**src/rtl/johnson_pkg.sv**
```systemverilog
// Shared types and the generic Johnson-code decode function for johnson_decoder.
// Codes are decoded at up to JC_MAX_W stages; callers pass their actual width.
package johnson_pkg;

    localparam int unsigned JC_MAX_W = 16;
    localparam int unsigned JC_DEF_W = 4;
    localparam int unsigned IDX_W    = $clog2(2 * JC_DEF_W);

    typedef enum logic [1:0] {
        UNLOCKED = 2'd0,
        ACQUIRE  = 2'd1,
        LOCKED   = 2'd2
    } jc_state_e;

    typedef struct packed {
        logic        legal;
        logic [31:0] idx;
    } jc_dec_t;

    function automatic jc_dec_t jc_decode(
        input logic [JC_MAX_W-1:0] code,
        input int unsigned         w
    );
        jc_dec_t     r;
        int unsigned pc;
        logic [31:0] c32;
        logic [31:0] lo;
        logic [31:0] hi;
        logic [31:0] all;
        logic        msb;
        pc = 0;
        for (int i = 0; i < JC_MAX_W; i++) begin
            if (i < w) pc += 32'(code[i]);
        end
        c32 = 32'(code);
        msb = c32[w-1];
        // ones packed at the bottom (msb=0) or at the top (msb=1)
        lo  = (32'd1 << pc) - 32'd1;
        all = (32'd1 << w) - 32'd1;
        hi  = all & ~((32'd1 << (w - pc)) - 32'd1);
        r.legal = msb ? (c32 == hi) : (c32 == lo);
        r.idx   = msb ? (2 * w - pc) : pc;
        return r;
    endfunction

endpackage

```
**src/rtl/johnson_code_decode.sv**
```systemverilog
// Combinational Johnson code checker: code -> {legal, binary phase index}.
module johnson_code_decode
    import johnson_pkg::*;
#(
    parameter int unsigned WIDTH = 4,
    localparam int unsigned IW   = $clog2(2 * WIDTH)
) (
    input  logic [WIDTH-1:0] code_i,
    output logic             legal_o,
    output logic [IW-1:0]    idx_o
);

    jc_dec_t dec;

    assign dec     = jc_decode(JC_MAX_W'(code_i), WIDTH);
    assign legal_o = dec.legal;
    assign idx_o   = IW'(dec.idx);

endmodule

```
**src/rtl/johnson_decoder.sv**
```systemverilog
// Johnson code decoder with sequence lock tracking and saturating error count.
// Define JOHNSON_DECODER_HOLD_TOLERANT_EN to accept repeated codes as holds.
module johnson_decoder
    import johnson_pkg::*;
#(
    parameter int unsigned WIDTH     = 4,
    parameter int unsigned LOCK_CNT  = 3,
    parameter int unsigned ERR_CNT_W = 8,
    localparam int unsigned IW       = $clog2(2 * WIDTH)
) (
    input  logic                 clk,
    input  logic                 rst_n,
    input  logic                 in_valid,
    input  logic [WIDTH-1:0]     jc_in,
    output logic [IW-1:0]        idx_out,
    output logic                 idx_valid,
    output logic                 code_err,
    output logic                 seq_err,
    output logic                 locked,
    output logic [ERR_CNT_W-1:0] err_count
);

`ifdef JOHNSON_DECODER_HOLD_TOLERANT_EN
    localparam bit HOLD_EN = 1'b1;
`else
    localparam bit HOLD_EN = 1'b0;
`endif

    localparam logic [IW-1:0] LAST = IW'(2 * WIDTH - 1);
    localparam logic [3:0]    LOCK_LAST = 4'(LOCK_CNT - 1);

    jc_state_e            state_q;
    logic [3:0]           steps_q;
    logic [IW-1:0]        prev_q;
    logic [IW-1:0]        idx_q;
    logic                 idx_valid_q;
    logic                 code_err_q;
    logic                 seq_err_q;
    logic                 locked_q;
    logic [ERR_CNT_W-1:0] err_q;

    logic          legal;
    logic [IW-1:0] idx;
    logic [IW-1:0] prev_nxt;
    logic          step_ok;
    logic          hold;
    logic          code_err_d;
    logic          seq_err_d;

    johnson_code_decode #(
        .WIDTH (WIDTH)
    ) u_dec (
        .code_i  (jc_in),
        .legal_o (legal),
        .idx_o   (idx)
    );

    assign prev_nxt   = (prev_q == LAST) ? '0 : prev_q + 1'b1;
    assign step_ok    = (idx == prev_nxt);
    assign hold       = HOLD_EN && (idx == prev_q);
    assign code_err_d = in_valid && !legal;
    assign seq_err_d  = in_valid && legal && (state_q == LOCKED)
                        && !step_ok && !hold;

    always_ff @(posedge clk or negedge rst_n) begin
        if (!rst_n) begin
            state_q     <= UNLOCKED;
            steps_q     <= '0;
            prev_q      <= '0;
            idx_q       <= '0;
            idx_valid_q <= 1'b0;
            code_err_q  <= 1'b0;
            seq_err_q   <= 1'b0;
            locked_q    <= 1'b0;
            err_q       <= '0;
        end else begin
            idx_valid_q <= 1'b0;
            code_err_q  <= code_err_d;
            seq_err_q   <= seq_err_d;
            if ((code_err_d || seq_err_d) && (err_q != '1)) begin
                err_q <= err_q + 1'b1;
            end
            if (in_valid && !legal) begin
                state_q  <= UNLOCKED;
                steps_q  <= '0;
                locked_q <= 1'b0;
            end else if (in_valid) begin
                idx_valid_q <= 1'b1;
                idx_q       <= idx;
                prev_q      <= idx;
                unique case (state_q)
                    UNLOCKED: begin
                        steps_q <= '0;
                        state_q <= ACQUIRE;
                    end
                    ACQUIRE: begin
                        if (hold) begin
                            steps_q <= steps_q;
                        end else if (step_ok && steps_q == LOCK_LAST) begin
                            steps_q  <= steps_q + 1'b1;
                            state_q  <= LOCKED;
                            locked_q <= 1'b1;
                        end else if (step_ok) begin
                            steps_q <= steps_q + 1'b1;
                        end else begin
                            steps_q <= '0;
                        end
                    end
                    LOCKED: begin
                        if (!step_ok && !hold) begin
                            steps_q  <= '0;
                            state_q  <= ACQUIRE;
                            locked_q <= 1'b0;
                        end
                    end
                    default: begin
                        state_q  <= UNLOCKED;
                        locked_q <= 1'b0;
                    end
                endcase
            end
        end
    end

    assign idx_out   = idx_q;
    assign idx_valid = idx_valid_q;
    assign code_err  = code_err_q;
    assign seq_err   = seq_err_q;
    assign locked    = locked_q;
    assign err_count = err_q;

endmodule
```
**config.mk**
```make
export PLATFORM = asap7
export DESIGN_NAME = johnson_decoder
export DESIGN_NICKNAME = d
export VERILOG_FILES = /design/src/rtl/johnson_pkg.sv /design/src/rtl/johnson_code_decode.sv /design/src/rtl/johnson_decoder.sv
export SDC_FILE = /design/constraint.sdc
export NUM_CORES = 1
export LEC_CHECK = 0
export ABC_AREA = 1
export BUFFER_PORTS_ARGS = -buffer_cell BUFx4_ASAP7_75t_R
export CAP_MARGIN = 20
export CORE_ASPECT_RATIO = 0.6
export CORE_MARGIN = 2
export CORE_UTILIZATION = 45
export CORNER = BC
export CTS_CLUSTER_DIAMETER = 15
export DETAILED_ROUTE_END_ITERATION = 6
export GPL_TIMING_DRIVEN = 0
export PLACE_DENSITY = 0.76
export SLEW_MARGIN = 20
export SYNTH_ARGS = -nofsm -noshare
export SYNTH_HDL_FRONTEND = slang
export SYNTH_HIERARCHICAL = 1
export SYNTH_MINIMUM_KEEP_SIZE = 0
export SYNTH_SLANG_ARGS = --single-unit
```
**constraint.sdc**
```tcl
# times in ps, capacitances in fF
create_clock -name clk -period 200 [get_ports clk]
set_clock_uncertainty 5 [all_clocks]
set_input_delay 20 -clock clk [delete_from_list [all_inputs] [get_ports clk]]
set_output_delay 20 -clock clk [all_outputs]
set_load 10 [all_outputs]
```
-- Word-level counts from Yosys, hierarchy flattened
Cells that the tools add are included.
W data, S select, Z words.
- logic and storage cells: 70
- output and inout bits: 15
- memories kept: 0
- memory bits (writable): 0
- latch bits: 0
- bits of input ports: 7
- ROM bits: 0
- bits in registers: 21
- div/mod/pow operators: 0
- equal/unequal tests: 11
- bitwise operators: 2
- add/sub/neg operators: 10
- magnitude comparators: 0
- mux-type cells: 21
- shift-type cells: 2
- $mul: 0
- reduce and logical (&&, ||, !) cells: 16
- operators with widths (cell ; count):
    $add A32 B1 Y32 ; 2
    $eq A4 B32 Y1 ; 1
    $shl A1 B32 Y32 const A ; 1
    $shl A1 B32 Y4 const A ; 1
    $sub A3 B32 Y32 const A ; 1
    $sub A32 B1 Y32 const B ; 1
    $mux W4 ; 5
    $pmux W4 S3 ; 1
    $add A8 B1 Y8 const B ; 1
    $mux W2 ; 4
    $ne A8 B8 Y1 const B ; 1
    $mux W1 ; 7
    $logic_and A1 B1 Y1 ; 6
    $mux W3 ; 2
    $ne A3 B3 Y1 const B ; 2
    $pmux W2 S3 ; 1
    $reduce_and A3 Y1 ; 2
    $add A4 B1 Y4 const B ; 1
    $eq A4 B2 Y1 const B ; 1
    $eq A4 B4 Y1 ; 1
    $not A4 Y4 ; 1
    $reduce_and A4 Y1 ; 1
    $reduce_bool A4 Y1 ; 1
    $sub A4 B1 Y4 const B ; 1
    15 further kinds ; 16

-- Longest topological paths before layout
Gate-level depths: netlist of run 1.
- word-level depth: 14
- depth in mapped cells: 13

-- Modules after synthesis
Netlist of run 1, hierarchy kept.
- modules (own cells, without submodules) (module ; cells an instance ; times used ; area an instance (sq um)):
    johnson_decoder ; 147 ; 1 ; 19.960
    johnson_code_decode ; 18 ; 1 ; 1.895

-- Worst setup path after synthesis of run 1
No wires, ideal clock.
- path type: input -> register
- start point: input jc_in[1]
- end point: register err_q[0] (netlist: err_count[0])
- buffers on the path: 0
- data arrival time: 201.6 ps
- path slack: -21.9 ps
- cell stages on the path: 12
- cell sequence: NOR2x2 -> INVx3 -> AOI21x1 -> NOR2x1 -> XOR2x1 -> NAND2x1 -> NAND2x1 -> NAND2x2 -> AOI21x1 -> INVx4 -> NAND2x2 -> XOR2x1
- elaborated cells on any way between the ends: 23
- those cells by class: add/sub (7); eq/ne (3); shift (2); mux (2); bitwise (1); reduce/logical (8)
- RTL lines (what ; line ; source):
    start, declared ; johnson_decoder.sv:14 ; input logic [WIDTH-1:0] jc_in,
    $add A1 B1 Y2 (*) ; johnson_pkg.sv:33 ; if (i < w) pc += 32'(code[i]);
    $add A32 B1 Y32 (*) (2 in series) ; johnson_pkg.sv:33 ;
    $sub A1 B3 Y3 ; johnson_pkg.sv:42 ; r.idx = msb ? (2 * w - pc) : pc;
    $mux W3 (*) ; johnson_pkg.sv:42 ;
    net idx[1] ; johnson_decoder.sv:43 ; logic [IW-1:0] idx;
    $eq A3 B3 Y1 (*) ; johnson_decoder.sv:59 ; assign step_ok = (idx == prev_nxt);
    $logic_not A1 Y1 (*) ; n/a ;
    $logic_and A1 B1 Y1 (*) ; johnson_decoder.sv:63 ; && !step_ok && !hold;
    $logic_or A1 B1 Y1 (*) ; johnson_decoder.sv:80 ; if ((code_err_d || seq_err_d) && (err_q != '1)) begin
    $logic_and A1 B1 Y1 (*) ; johnson_decoder.sv:80 ;
    end signal, assigned ; johnson_decoder.sv:81 ; err_q <= err_q + 1'b1;
    end, declared ; johnson_decoder.sv:40 ; logic [ERR_CNT_W-1:0] err_q;
The timed path passes the listed nets; every way through them passes the cells marked *.
A chain may end at the register's enable or synchronous reset.

==> metrics.cfg, run 1 <==
[outcome]
status = complete, but fails checks
violations = setup timing

[critical_path]
required_ps = 217
cp-start-kind = register
cp_common_cell = NAND2x2
critPathKind = reg -> reg
max_stage_delay_ps = 46
cp_max_fo = 7
critical_path.top_delay_family = XOR/XNOR gates
r2r-start = idx_out[1]
arrival_ps = 219
cp_cell_sequence = BUFx6f -> NOR2x1 -> XOR2x2 -> NAND2x2 -> AOI21x1 -> INVx4 -> NAND2x2 -> XOR2x1
cp-end-kind = register
path_buf_inv = 2
worstReg2RegEnd = err_count[0]
r2r_slack_ps = -2
r2r_cells = 8
slowest_stage = DFFASRHQNx1

[route]
wl_m4_um = 33
ant_nets = 0
wl_um = 352
dr.pass1.iters = 2
drt_iter0_markers = 26
wl_per_cell_um = 1.34
vias = 1469
via_per_inst = 5.61
drc = 0
wl_m2_um = 145
wl_m3_um = 154

[cts]
clock_latency_ps = 35
clkTransAtPathRegs_ps = 26
cts_buffer_depth = 2
numCtsBuffers = 3
htreeDepth = 1
root_buffer = BUFx2
tritoncts = built
clkSinkCount = 21

[synth]
ys_types = 23
synth_area_um2 = 21.9
yosys.area.top_type = DFFASRHQNx1
synth_flop_cell = DFFASRHQNx1
seq_area_frac_synth_pct = 36.4
ys_warn_count = 33
avgSynthCellArea_um2 = 0.132
synth_cells = 165
async_reset_ff_share_pct = 100
synth_top_area_share_pct = 36.4
synth_area_leaders = DFFASRHQNx1 36%, OAI21x1 12%, NOR2x1 9.6%
ys_ff_latch = 21

[worst_hold_path]
hold_path_startpoint = in_valid
min_to = idx_valid
hold_class = in -> reg
hold_depth = 2

[power_and_ir_drop]
switching_share_pct = 48.8
finalPower_w = 0.000783
switchingPower_w = 0.000382
p_leak_nw = 14.8
power_density_nw_per_um2 = 28400
worst_ir_drop_vdd_v = 0.00635
combPwrFrac_pct = 63.5
clockPowerShare_pct = 9.4
p_seq_share_pct = 27.1
p_int_w = 0.000401

[floorplan]
io_pins = 22
start_util_pct = 47.8
die_area_um2 = 122
die-height_um = 9.40
die_x_um = 13.0
rows = 19
core-area_um2 = 45.7

[final_layout]
antennaDiodeCount = 0
area_growth_pct = 26.1
nets = 232
drive_gt1_share_pct = 32.1
final.fill_count = 258

[global_route]
grt_pass1_vias = 1272
grt_usage_pct = 3.65
grt_start_max_net_pins = 22
grt_pass1_wl_um = 573
grt-ovfl-total = 0

[place]
hpwl_um = 289
numPortBuffers = 21
gp_congestion = 0.538
dp_slack_ps = -60.7

[sta]
fin_ws_ps = -2.01
max_slew_margin_pct = 79.1
period_share_pct = 101
whs_ps = 4.31
max_freq_ghz = 4.95
slew_viol_final = 0
setup_tns_ps = -3.23
fin_crit_ps = 202
tightest_slew_ps = 66.8
rsz0062_at_grt = true
setup_viol = 3
finalHoldViolations = 0

[flow_run]
cap_violations = 0

==> cells in the mapped netlist (2+ instances only) <==
master	number
AND2x2	6
AO21x1	4
AOI21x1	5
DFFASRHQNx1	21
INVx1	31
NAND2x1	16
NAND2x2	3
NOR2x1	24
NOR2x2	2
NOR3x1	3
OAI21x1	23
OR4x1	2
XNOR2x2	5
XOR2x1	3
XOR2x2	9
==> flip-flops by register name, summed over array words and instances, names as in the netlist <==
name,cells
idx_valid,1
locked,1
code_err,1
err_count,8
seq_err,1
state_q,2
steps_q,4
idx_out,3
==> metal layers <==
metal	vias up	GRT usage, %	part of all wire [%]
M1	593	-	-
M2	776	8.84	41
M3	74	6.18	44
M4	24	1.25	9.4
M5	2	1.73	5.1
M6	0	0	0
M7	-	0	0
==> cells in the final DEF (no fill, tap or decap), types with 2 or more instances in the layout <==
cell type,instances
XNOR2x2,5
AOI21x1,5
BUFx3,12
NAND2x1,15
NAND2x2,4
DFFASRHQNx1,21
INVx1,29
TIEHIx1,21
XOR2x1,3
NOR3x1,3
BUFx4,21
NOR2x2,2
INVx2,2
XOR2x2,9
NOR2x1,24
BUFx2,7
OR4x1,2
OAI21x1,23
AND2x2,6
AO21x1,4
==> layout make-up <==
type	count	area (um^2)	area share [%]
Clock buffer	4	0.292	1.06
Inverter	33	1.55	5.61
Sequential cell	21	7.96	28.9
Tie cell	21	0.919	3.33
Timing Repair Buffer	35	3.34	12.1
Tap cell	38	1.11	4.02
Multi-Input combinational cell	108	12.2	44.2
Buffer	2	0.219	0.794
==> how the worst max path moves through the flow <==
stage	cells after the start	start	endpoint
finish	8	idx_out[1]	err_count[0]
global placement	13	jc_in[2]	err_count[0]
floorplan	12	jc_in[2]	err_count[0]
detailed placement	13	jc_in[2]	err_count[0]
CTS	8	idx_out[1]	err_count[0]
global route	9	idx_out[1]	err_count[0]
==> timing repair <==
item                                    CTS  global route
setup buffers                             5             7
hold endpoints to repair                 21             0
hold buffers                              2             0
pin swaps                                 6             9
resized for setup                         1             1
endpoints found under the setup margin   10            14
==> cell families (layout without fill, tap and decap cells) <==
family	after synthesis	in the layout	synth area share [%]
AOI/OAI and AO/OA	33	33	17.0
xor gates and xnor gates	17	17	12.7
buffers and inverters	35	74	7.94
DFF	21	21	36.4
other	1	21	0.200
and+or+nand+nor	58	58	25.8
==> power by group through the flow <==
| stage | sequential, W | clock, W | combinational [W] |
|---|---|---|---|
| final | 0.000212 | 0.0000735 | 0.000497 |
| after global routing | 0.000215 | 0.0000794 | 0.000517 |
| after CTS | 0.000212 | 0.0000755 | 0.000486 |
| after detailed placement | 0.000222 | 0 | 0.000461 |
| after global placement | 0.000222 | 0 | 0.000459 |
| after floorplan | 0.000218 | 0 | 0.000381 |
==> per-stage QoR <==
step	util (%)	instances	cell area (um^2)
floorplan	-	185	22.8
global placement	57.0	244	26.0
detailed placement	57.0	244	26.0
CTS	58.9	255	26.9
global route	60.3	262	27.6
finish	60.3	262	27.6
Power figures use the tool's default switching activity.
==> inputs of run 2 (changes only) <==
--- a/config.mk
+++ b/config.mk
@@ -12,6 +12,7 @@
 export CORE_MARGIN = 2
 export CORE_UTILIZATION = 45
 export CORNER = BC
+export CTS_BUF_LIST = BUFx4_ASAP7_75t_R BUFx8_ASAP7_75t_R BUFx16f_ASAP7_75t_R
 export CTS_CLUSTER_DIAMETER = 15
 export DETAILED_ROUTE_END_ITERATION = 6
 export GPL_TIMING_DRIVEN = 0
==> metrics.cfg, run 2 (synthesis gave the netlist of run 1 again) <==
[sta]
whs_ps = 2.00  ; was 4.31 ps
max_slew_margin_pct = 77.9  ; was 79.1%
setup_viol = 0  ; was 3
slew_viol_final = 0  ; unchanged
period_share_pct = 99.8  ; was 101%
fin_crit_ps = 200  ; was 202 ps
rsz0062_at_grt = true  ; unchanged
finalHoldViolations = 0  ; unchanged
tightest_slew_ps = 70.6  ; was 66.8 ps
setup_tns_ps = 0  ; was -3.23 ps
max_freq_ghz = 5.01  ; was 4.95 GHz

[cts]
root_buffer = BUFx4  ; was BUFx2
numCtsBuffers = 3  ; unchanged
tritoncts = built  ; unchanged
clock_latency_ps = 39  ; was 35 ps
htreeDepth = 1  ; unchanged
clkTransAtPathRegs_ps = 17  ; was 26 ps
cts_buffer_depth = 2  ; unchanged
clkSinkCount = 21  ; unchanged

[route]
ant_nets = 0  ; unchanged
drc = 0  ; unchanged
wl_per_cell_um = 1.35  ; was 1.34 um
drt_iter0_markers = 36  ; was 26
wl_m2_um = 148  ; was 145 um
wl_m4_um = 32  ; was 33 um
via_per_inst = 5.61  ; about the same
vias = 1463  ; was 1469
dr.pass1.iters = 4  ; was 2
wl_m3_um = 154  ; unchanged
wl_um = 353  ; was 352 um

[floorplan]
start_util_pct = 47.8  ; unchanged
rows = 19  ; unchanged
die_x_um = 13.0  ; unchanged
io_pins = 22  ; unchanged
die_area_um2 = 122  ; unchanged
die-height_um = 9.40  ; unchanged
core-area_um2 = 45.7  ; unchanged

[final_layout]
drive_gt1_share_pct = 31.8  ; was 32.1%
final_area_um2 = 27.6  ; about the same
nets = 231  ; was 232
final.fill_count = 256  ; was 258
area_growth_pct = 26.2  ; was 26.1%
finalNonFillerCells = 261  ; was 262
antennaDiodeCount = 0  ; unchanged
multi_input_area_um2 = 12.2  ; unchanged
largest_reg_flops = 8  ; unchanged
final_common_cell = INVx1  ; unchanged
regArea_um2 = 7.96  ; unchanged
final_cell_mix = 29 x INVx1, 25 x BUFx4, 24 x NOR2x1  ; was 29 x INVx1, 24 x NOR2x1, 23 x OAI21x1

[critical_path]
cp-end-kind = register  ; unchanged
required_ps = 221  ; was 217 ps
cp_common_cell = NAND2x2  ; unchanged
path_depth = 8  ; unchanged
worstReg2RegEnd = err_count[0]  ; unchanged
cp_cell_sequence = BUFx6f -> NOR2x1 -> XOR2x2 -> NAND2x2 -> AOI21x1 -> INVx4 -> NAND2x2 -> XOR2x1  ; unchanged
r2r-start = idx_out[1]  ; unchanged
path_buf_inv = 2  ; unchanged
r2r_slack_ps = 0.4  ; was -2 ps
max_stage_delay_ps = 44  ; was 46 ps
critical_path.top_delay_family = XOR/XNOR gates  ; unchanged
endpoint = err_count[0]  ; unchanged
r2r_cells = 8  ; unchanged
arrival_ps = 221  ; was 219 ps
slowest_stage = DFFASRHQNx1  ; unchanged
cp_max_fo = 7  ; unchanged
cp-startpoint = idx_out[1]  ; unchanged
critPathKind = reg -> reg  ; unchanged
cp-start-kind = register  ; unchanged

[power_and_ir_drop]
clockPowerShare_pct = 11.7  ; was 9.4%
switchingPower_w = 0.000383  ; was 0.000382 W
p_int_w = 0.000425  ; was 0.000401 W
p_leak_nw = 14.9  ; was 14.8 nW
combPwrFrac_pct = 61.9  ; was 63.5%
worst_ir_drop_vdd_v = 0.00636  ; was 0.00635 V
power_density_nw_per_um2 = 29300  ; was 28400 nW/um^2
switching_share_pct = 47.4  ; was 48.8%
p_seq_share_pct = 26.4  ; was 27.1%
finalPower_w = 0.000808  ; was 0.000783 W

[global_route]
grt_pass1_vias = 1271  ; was 1272
grt_start_max_net_pins = 22  ; unchanged
grt_usage_pct = 3.67  ; was 3.65%
grt_pass1_wl_um = 576  ; was 573 um
grt-ovfl-total = 0  ; unchanged

[worst_hold_path]
hold_class = in -> reg  ; unchanged

[place]
gp_congestion = 0.538  ; unchanged
numPortBuffers = 21  ; unchanged
place_area_um2 = 26.0  ; unchanged
hpwl_um = 289  ; unchanged
dp_cells = 244  ; unchanged

[flow_run]
cap_violations = 0  ; unchanged

[outcome]
status = completed  ; was complete, but fails checks

-- run 2: cell types whose count changed in the layout (fill, tap and decap cells not counted), sizes merged --
cell,previous run,this run
BUF,41,40
-- run 2: how the worst min path moves through the flow --
stage / start / end / slack (ps) / cells after the start
after floorplan: rst_n / code_err / -2 / 0
after global placement: rst_n / err_count[1] / 23 / 1
after detailed placement: rst_n / err_count[1] / 23 / 1
after CTS: in_valid / idx_valid / 2 / 2
after global routing: in_valid / idx_valid / 1 / 2
final: in_valid / idx_valid / 2 / 2
-- run 2: per-layer routing --
layer,GRT usage [%],vias to the layer above
M1,-,591
M2,8.86,769
M3,6.26,77
M4,1.25,24
M5,1.73,2
M6,0,0
M7,0,-
-- run 2: through the flow --
stage                     utilization (%)  setup slack, ps
after floorplan                         -            -20.7
after global placement               57.0            -59.8
after detailed placement             57.0            -60.7
after CTS                            59.2            0.966
after global routing                 60.4            -4.99
final                                60.4            0.424
-- run 2: repair_timing --
item / in CTS / in global routing
setup buffers: 5 / 6
hold buffers: 2 / 0
pin swaps: 6 / 10
setup endpoints to repair: 9 / 14
endpoints found under the hold margin: 21 / 0
cloned: 0 / 0
resized for setup: 1 / 1
-- run 2: worst register-to-register path, stage by stage (launching register included) --
cell and delay, ps:
DFFASRHQNx1 44, BUFx6f 18, NOR2x1 13, XOR2x2 29, NAND2x2 10, AOI21x1 19
INVx4 9, NAND2x2 19, XOR2x1 21
-- run 2: final cells by class --
| cell class | instances | share of cell area [%] |
|---|---|---|
| sequential | 21 | 28.9 |
| inverter | 33 | 5.60 |
| tie | 21 | 3.33 |
| timing repair buffer | 34 | 11.8 |
| tap | 38 | 4.02 |
| clock buffer | 4 | 1.48 |
| multi-input combinational | 108 | 44.1 |
| buffer | 2 | 0.793 |
-- run 2: power by group through the flow --
stage | Sequential, W | Combinational (W) | Clock (W)
2_1_floorplan | 0.000218 | 0.000381 | 0
3_3_place_gp | 0.000222 | 0.000459 | 0
3_5_place_dp | 0.000222 | 0.000461 | 0
4_1_cts | 0.000213 | 0.000487 | 0.0000967
5_1_grt | 0.000215 | 0.000520 | 0.000101
6_report | 0.000213 | 0.000500 | 0.0000947
==> inputs of run 3 (changes only) <==
--- a/config.mk
+++ b/config.mk
@@ -10,13 +10,13 @@
 export CAP_MARGIN = 20
 export CORE_ASPECT_RATIO = 0.6
 export CORE_MARGIN = 2
-export CORE_UTILIZATION = 45
+export CORE_UTILIZATION = 50
 export CORNER = BC
 export CTS_BUF_LIST = BUFx4_ASAP7_75t_R BUFx8_ASAP7_75t_R BUFx16f_ASAP7_75t_R
 export CTS_CLUSTER_DIAMETER = 15
 export DETAILED_ROUTE_END_ITERATION = 6
 export GPL_TIMING_DRIVEN = 0
-export PLACE_DENSITY = 0.76
+export PLACE_DENSITY = 0.82
 export SLEW_MARGIN = 20
 export SYNTH_ARGS = -nofsm -noshare
 export SYNTH_HDL_FRONTEND = slang
==> metrics.cfg, run 3 (synthesis gave the netlist of run 1 again) <==
[worst_hold_path]
hold_depth = 2  ; unchanged
hold_path_startpoint = in_valid  ; unchanged
hold_class = in -> reg  ; unchanged
min_to = idx_valid  ; unchanged

[cts]
tritoncts = built  ; unchanged
root_buffer = BUFx4  ; unchanged
clock_latency_ps = 40  ; was 39 ps
htreeDepth = 1  ; unchanged
numCtsBuffers = 3  ; unchanged
clkSinkCount = 21  ; unchanged
cts_buffer_depth = 2  ; unchanged
clkTransAtPathRegs_ps = 18  ; was 17 ps

[global_route]
grt_pass1_vias = 1403  ; was 1271
grt_usage_pct = 4.19  ; was 3.67%
grt_start_max_net_pins = 22  ; unchanged
grt_pass1_wl_um = 635  ; was 576 um
grt-ovfl-total = 0  ; unchanged

[final_layout]
antennaDiodeCount = 0  ; unchanged
final.fill_count = 211  ; was 256
nets = 236  ; was 231
final_common_cell = INVx1  ; unchanged
area_growth_pct = 28.0  ; was 26.2%
largest_reg_flops = 8  ; unchanged
drive_gt1_share_pct = 33.8  ; was 31.8%
final_cell_mix = 29 x INVx1, 24 x BUFx4, 23 x NOR2x1, 23 x OAI21x1  ; was 29 x INVx1, 25 x BUFx4, 24 x NOR2x1

[sta]
setup_viol = 3  ; was 0
whs_ps = 2.58  ; was 2.00 ps
tightest_slew_ps = 67.6  ; was 70.6 ps
finalHoldViolations = 0  ; unchanged
fin_crit_ps = 202  ; was 200 ps
max_slew_margin_pct = 78.9  ; was 77.9%
period_share_pct = 101  ; was 99.8%
rsz0062_at_grt = true  ; unchanged
max_freq_ghz = 4.94  ; was 5.01 GHz
fin_ws_ps = -2.50  ; was 0.424 ps
slew_viol_final = 0  ; unchanged

[route]
via_per_inst = 5.68  ; was 5.61
drc = 0  ; unchanged
ant_nets = 0  ; unchanged
wl_um = 374  ; was 353 um
vias = 1499  ; was 1463
drt_iter0_markers = 21  ; was 36
dr.pass1.iters = 3  ; was 4
wl_per_cell_um = 1.42  ; was 1.35 um

[critical_path]
cp-end-kind = register  ; unchanged
max_stage_delay_ps = 51  ; was 44 ps
r2r-start = idx_out[2]  ; was idx_out[1]
cp_cell_sequence = XOR2x2 -> XOR2x2 -> NAND2x2 -> AOI21x1 -> INVx4 -> NAND2x2 -> XOR2x1  ; was BUFx6f -> NOR2x1 -> XOR2x2 -> NAND2x2 -> AOI21x1 -> INVx4 -> NAND2x2 -> XOR2x1
worstReg2RegEnd = err_count[0]  ; unchanged
slowest_stage = DFFASRHQNx1  ; unchanged
cp_max_fo = 7  ; unchanged
required_ps = 223  ; was 221 ps
r2r_slack_ps = -2  ; was 0.4 ps
arrival_ps = 226  ; was 221 ps
critPathKind = reg -> reg  ; unchanged
cp-start-kind = register  ; unchanged
r2r_cells = 7  ; was 8

[floorplan]
io_pins = 22  ; unchanged
start_util_pct = 53.0  ; was 47.8%
rows = 18  ; was 19
die_x_um = 12.5  ; was 13.0 um
core-area_um2 = 41.2  ; was 45.7 um^2
die_area_um2 = 114  ; was 122 um^2
die-height_um = 9.12  ; was 9.40 um

[power_and_ir_drop]
power_density_nw_per_um2 = 29500  ; was 29300 nW/um^2
worst_ir_drop_vdd_v = 0.00719  ; was 0.00636 V
p_leak_nw = 15.2  ; was 14.9 nW

[place]
dp_slack_ps = -59.4  ; was -60.7 ps
gp_congestion = 0.547  ; was 0.538
hpwl_um = 300  ; was 289 um
numPortBuffers = 21  ; unchanged

[flow_run]
cap_violations = 0  ; unchanged

[outcome]
status = complete, but fails checks  ; was completed
violations = setup timing

## run 3: cell count changes in the layout (fill, tap and decap cells not counted)
cell,change
BUFx3,+5
NOR2x2,+1
INVx2,+1
BUFx4,-1
NOR2x1,-1
## run 3: stage by stage
step / power [W] / instance area, um^2 / setup TNS, ps / std cells / utilization (%)
2_1_floorplan: 0.000599 / 22.8 / -104 / 185 / -
3_3_place_gp: 0.000680 / 26.0 / -613 / 242 / 63.1
3_5_place_dp: 0.000684 / 26.0 / -637 / 242 / 63.1
4_1_cts: 0.000793 / 27.0 / -8.80 / 254 / 65.6
5_1_grt: 0.000852 / 28.0 / -33.5 / 264 / 67.9
6_report: 0.000826 / 28.0 / -3.22 / 264 / 67.9
## run 3: final cells by class
type / instances / area [um^2] / share of cell area (%)
well taps: 36 / 1.05 / 3.75
flip-flops and latches: 21 / 7.96 / 28.5
plain buffers: 2 / 0.219 / 0.782
multi-input cells: 108 / 12.2 / 43.7
clock buffers: 3 / 0.306 / 1.09
inverters: 33 / 1.55 / 5.52
clock inverters: 1 / 0.0583 / 0.208
tie cells: 21 / 0.919 / 3.28
repair buffers: 39 / 3.69 / 13.2
## run 3: critical path: cells and delay by family, from the launching register on
kind                   cells  cell delay, ps
XOR/XNOR                   3              76
flip-flops                 1              51
AND/OR/NAND/NOR            2              28
AO/OA/AOI/OAI              1              18
buffers and inverters      1               8
## run 3: how the worst max path moves through the flow
| stage | from | to | slack (ps) | cells past startpoint |
|---|---|---|---|---|
| final | idx_out[2] | err_count[0] | -2 | 7 |
| after global routing | idx_out[1] | state_q[1] | -8 | 9 |
| after CTS | idx_out[0] | locked | -4 | 9 |
| after detailed placement | jc_in[2] | err_count[0] | -59 | 13 |
| after global placement | jc_in[2] | err_count[0] | -58 | 13 |
| after floorplan | jc_in[2] | err_count[0] | -21 | 12 |
## run 3: per-layer routing
metal	up-vias	wire length (um)	track usage (%)	share of wire, %
M1	603	-	-	-
M2	808	146	9.52	39
M3	68	185	8.25	49
M4	20	29	1.78	7.8
M5	0	12	0.879	3.2
M6	0	0	0	0
M7	-	0	0	0
## run 3: power breakdown
group	leakage, nW	internal [W]	switching (W)	total, W
clock	0.261	0.0000378	0.0000487	0.0000865
combinational	12.7	0.000219	0.000307	0.000527
sequential	2.26	0.000174	0.0000386	0.000213
total	15.2	0.000431	0.000395	0.000826
## run 3: repair_timing
| action | in CTS | in global routing |
|---|---|---|
| endpoints found under the setup margin | 9 | 14 |
| hold endpoints to repair | 21 | 0 |
| gates resized for setup | 2 | 1 |
| setup buffers | 6 | 10 |
| hold buffers | 2 | 0 |
| pin swaps | 2 | 13 |
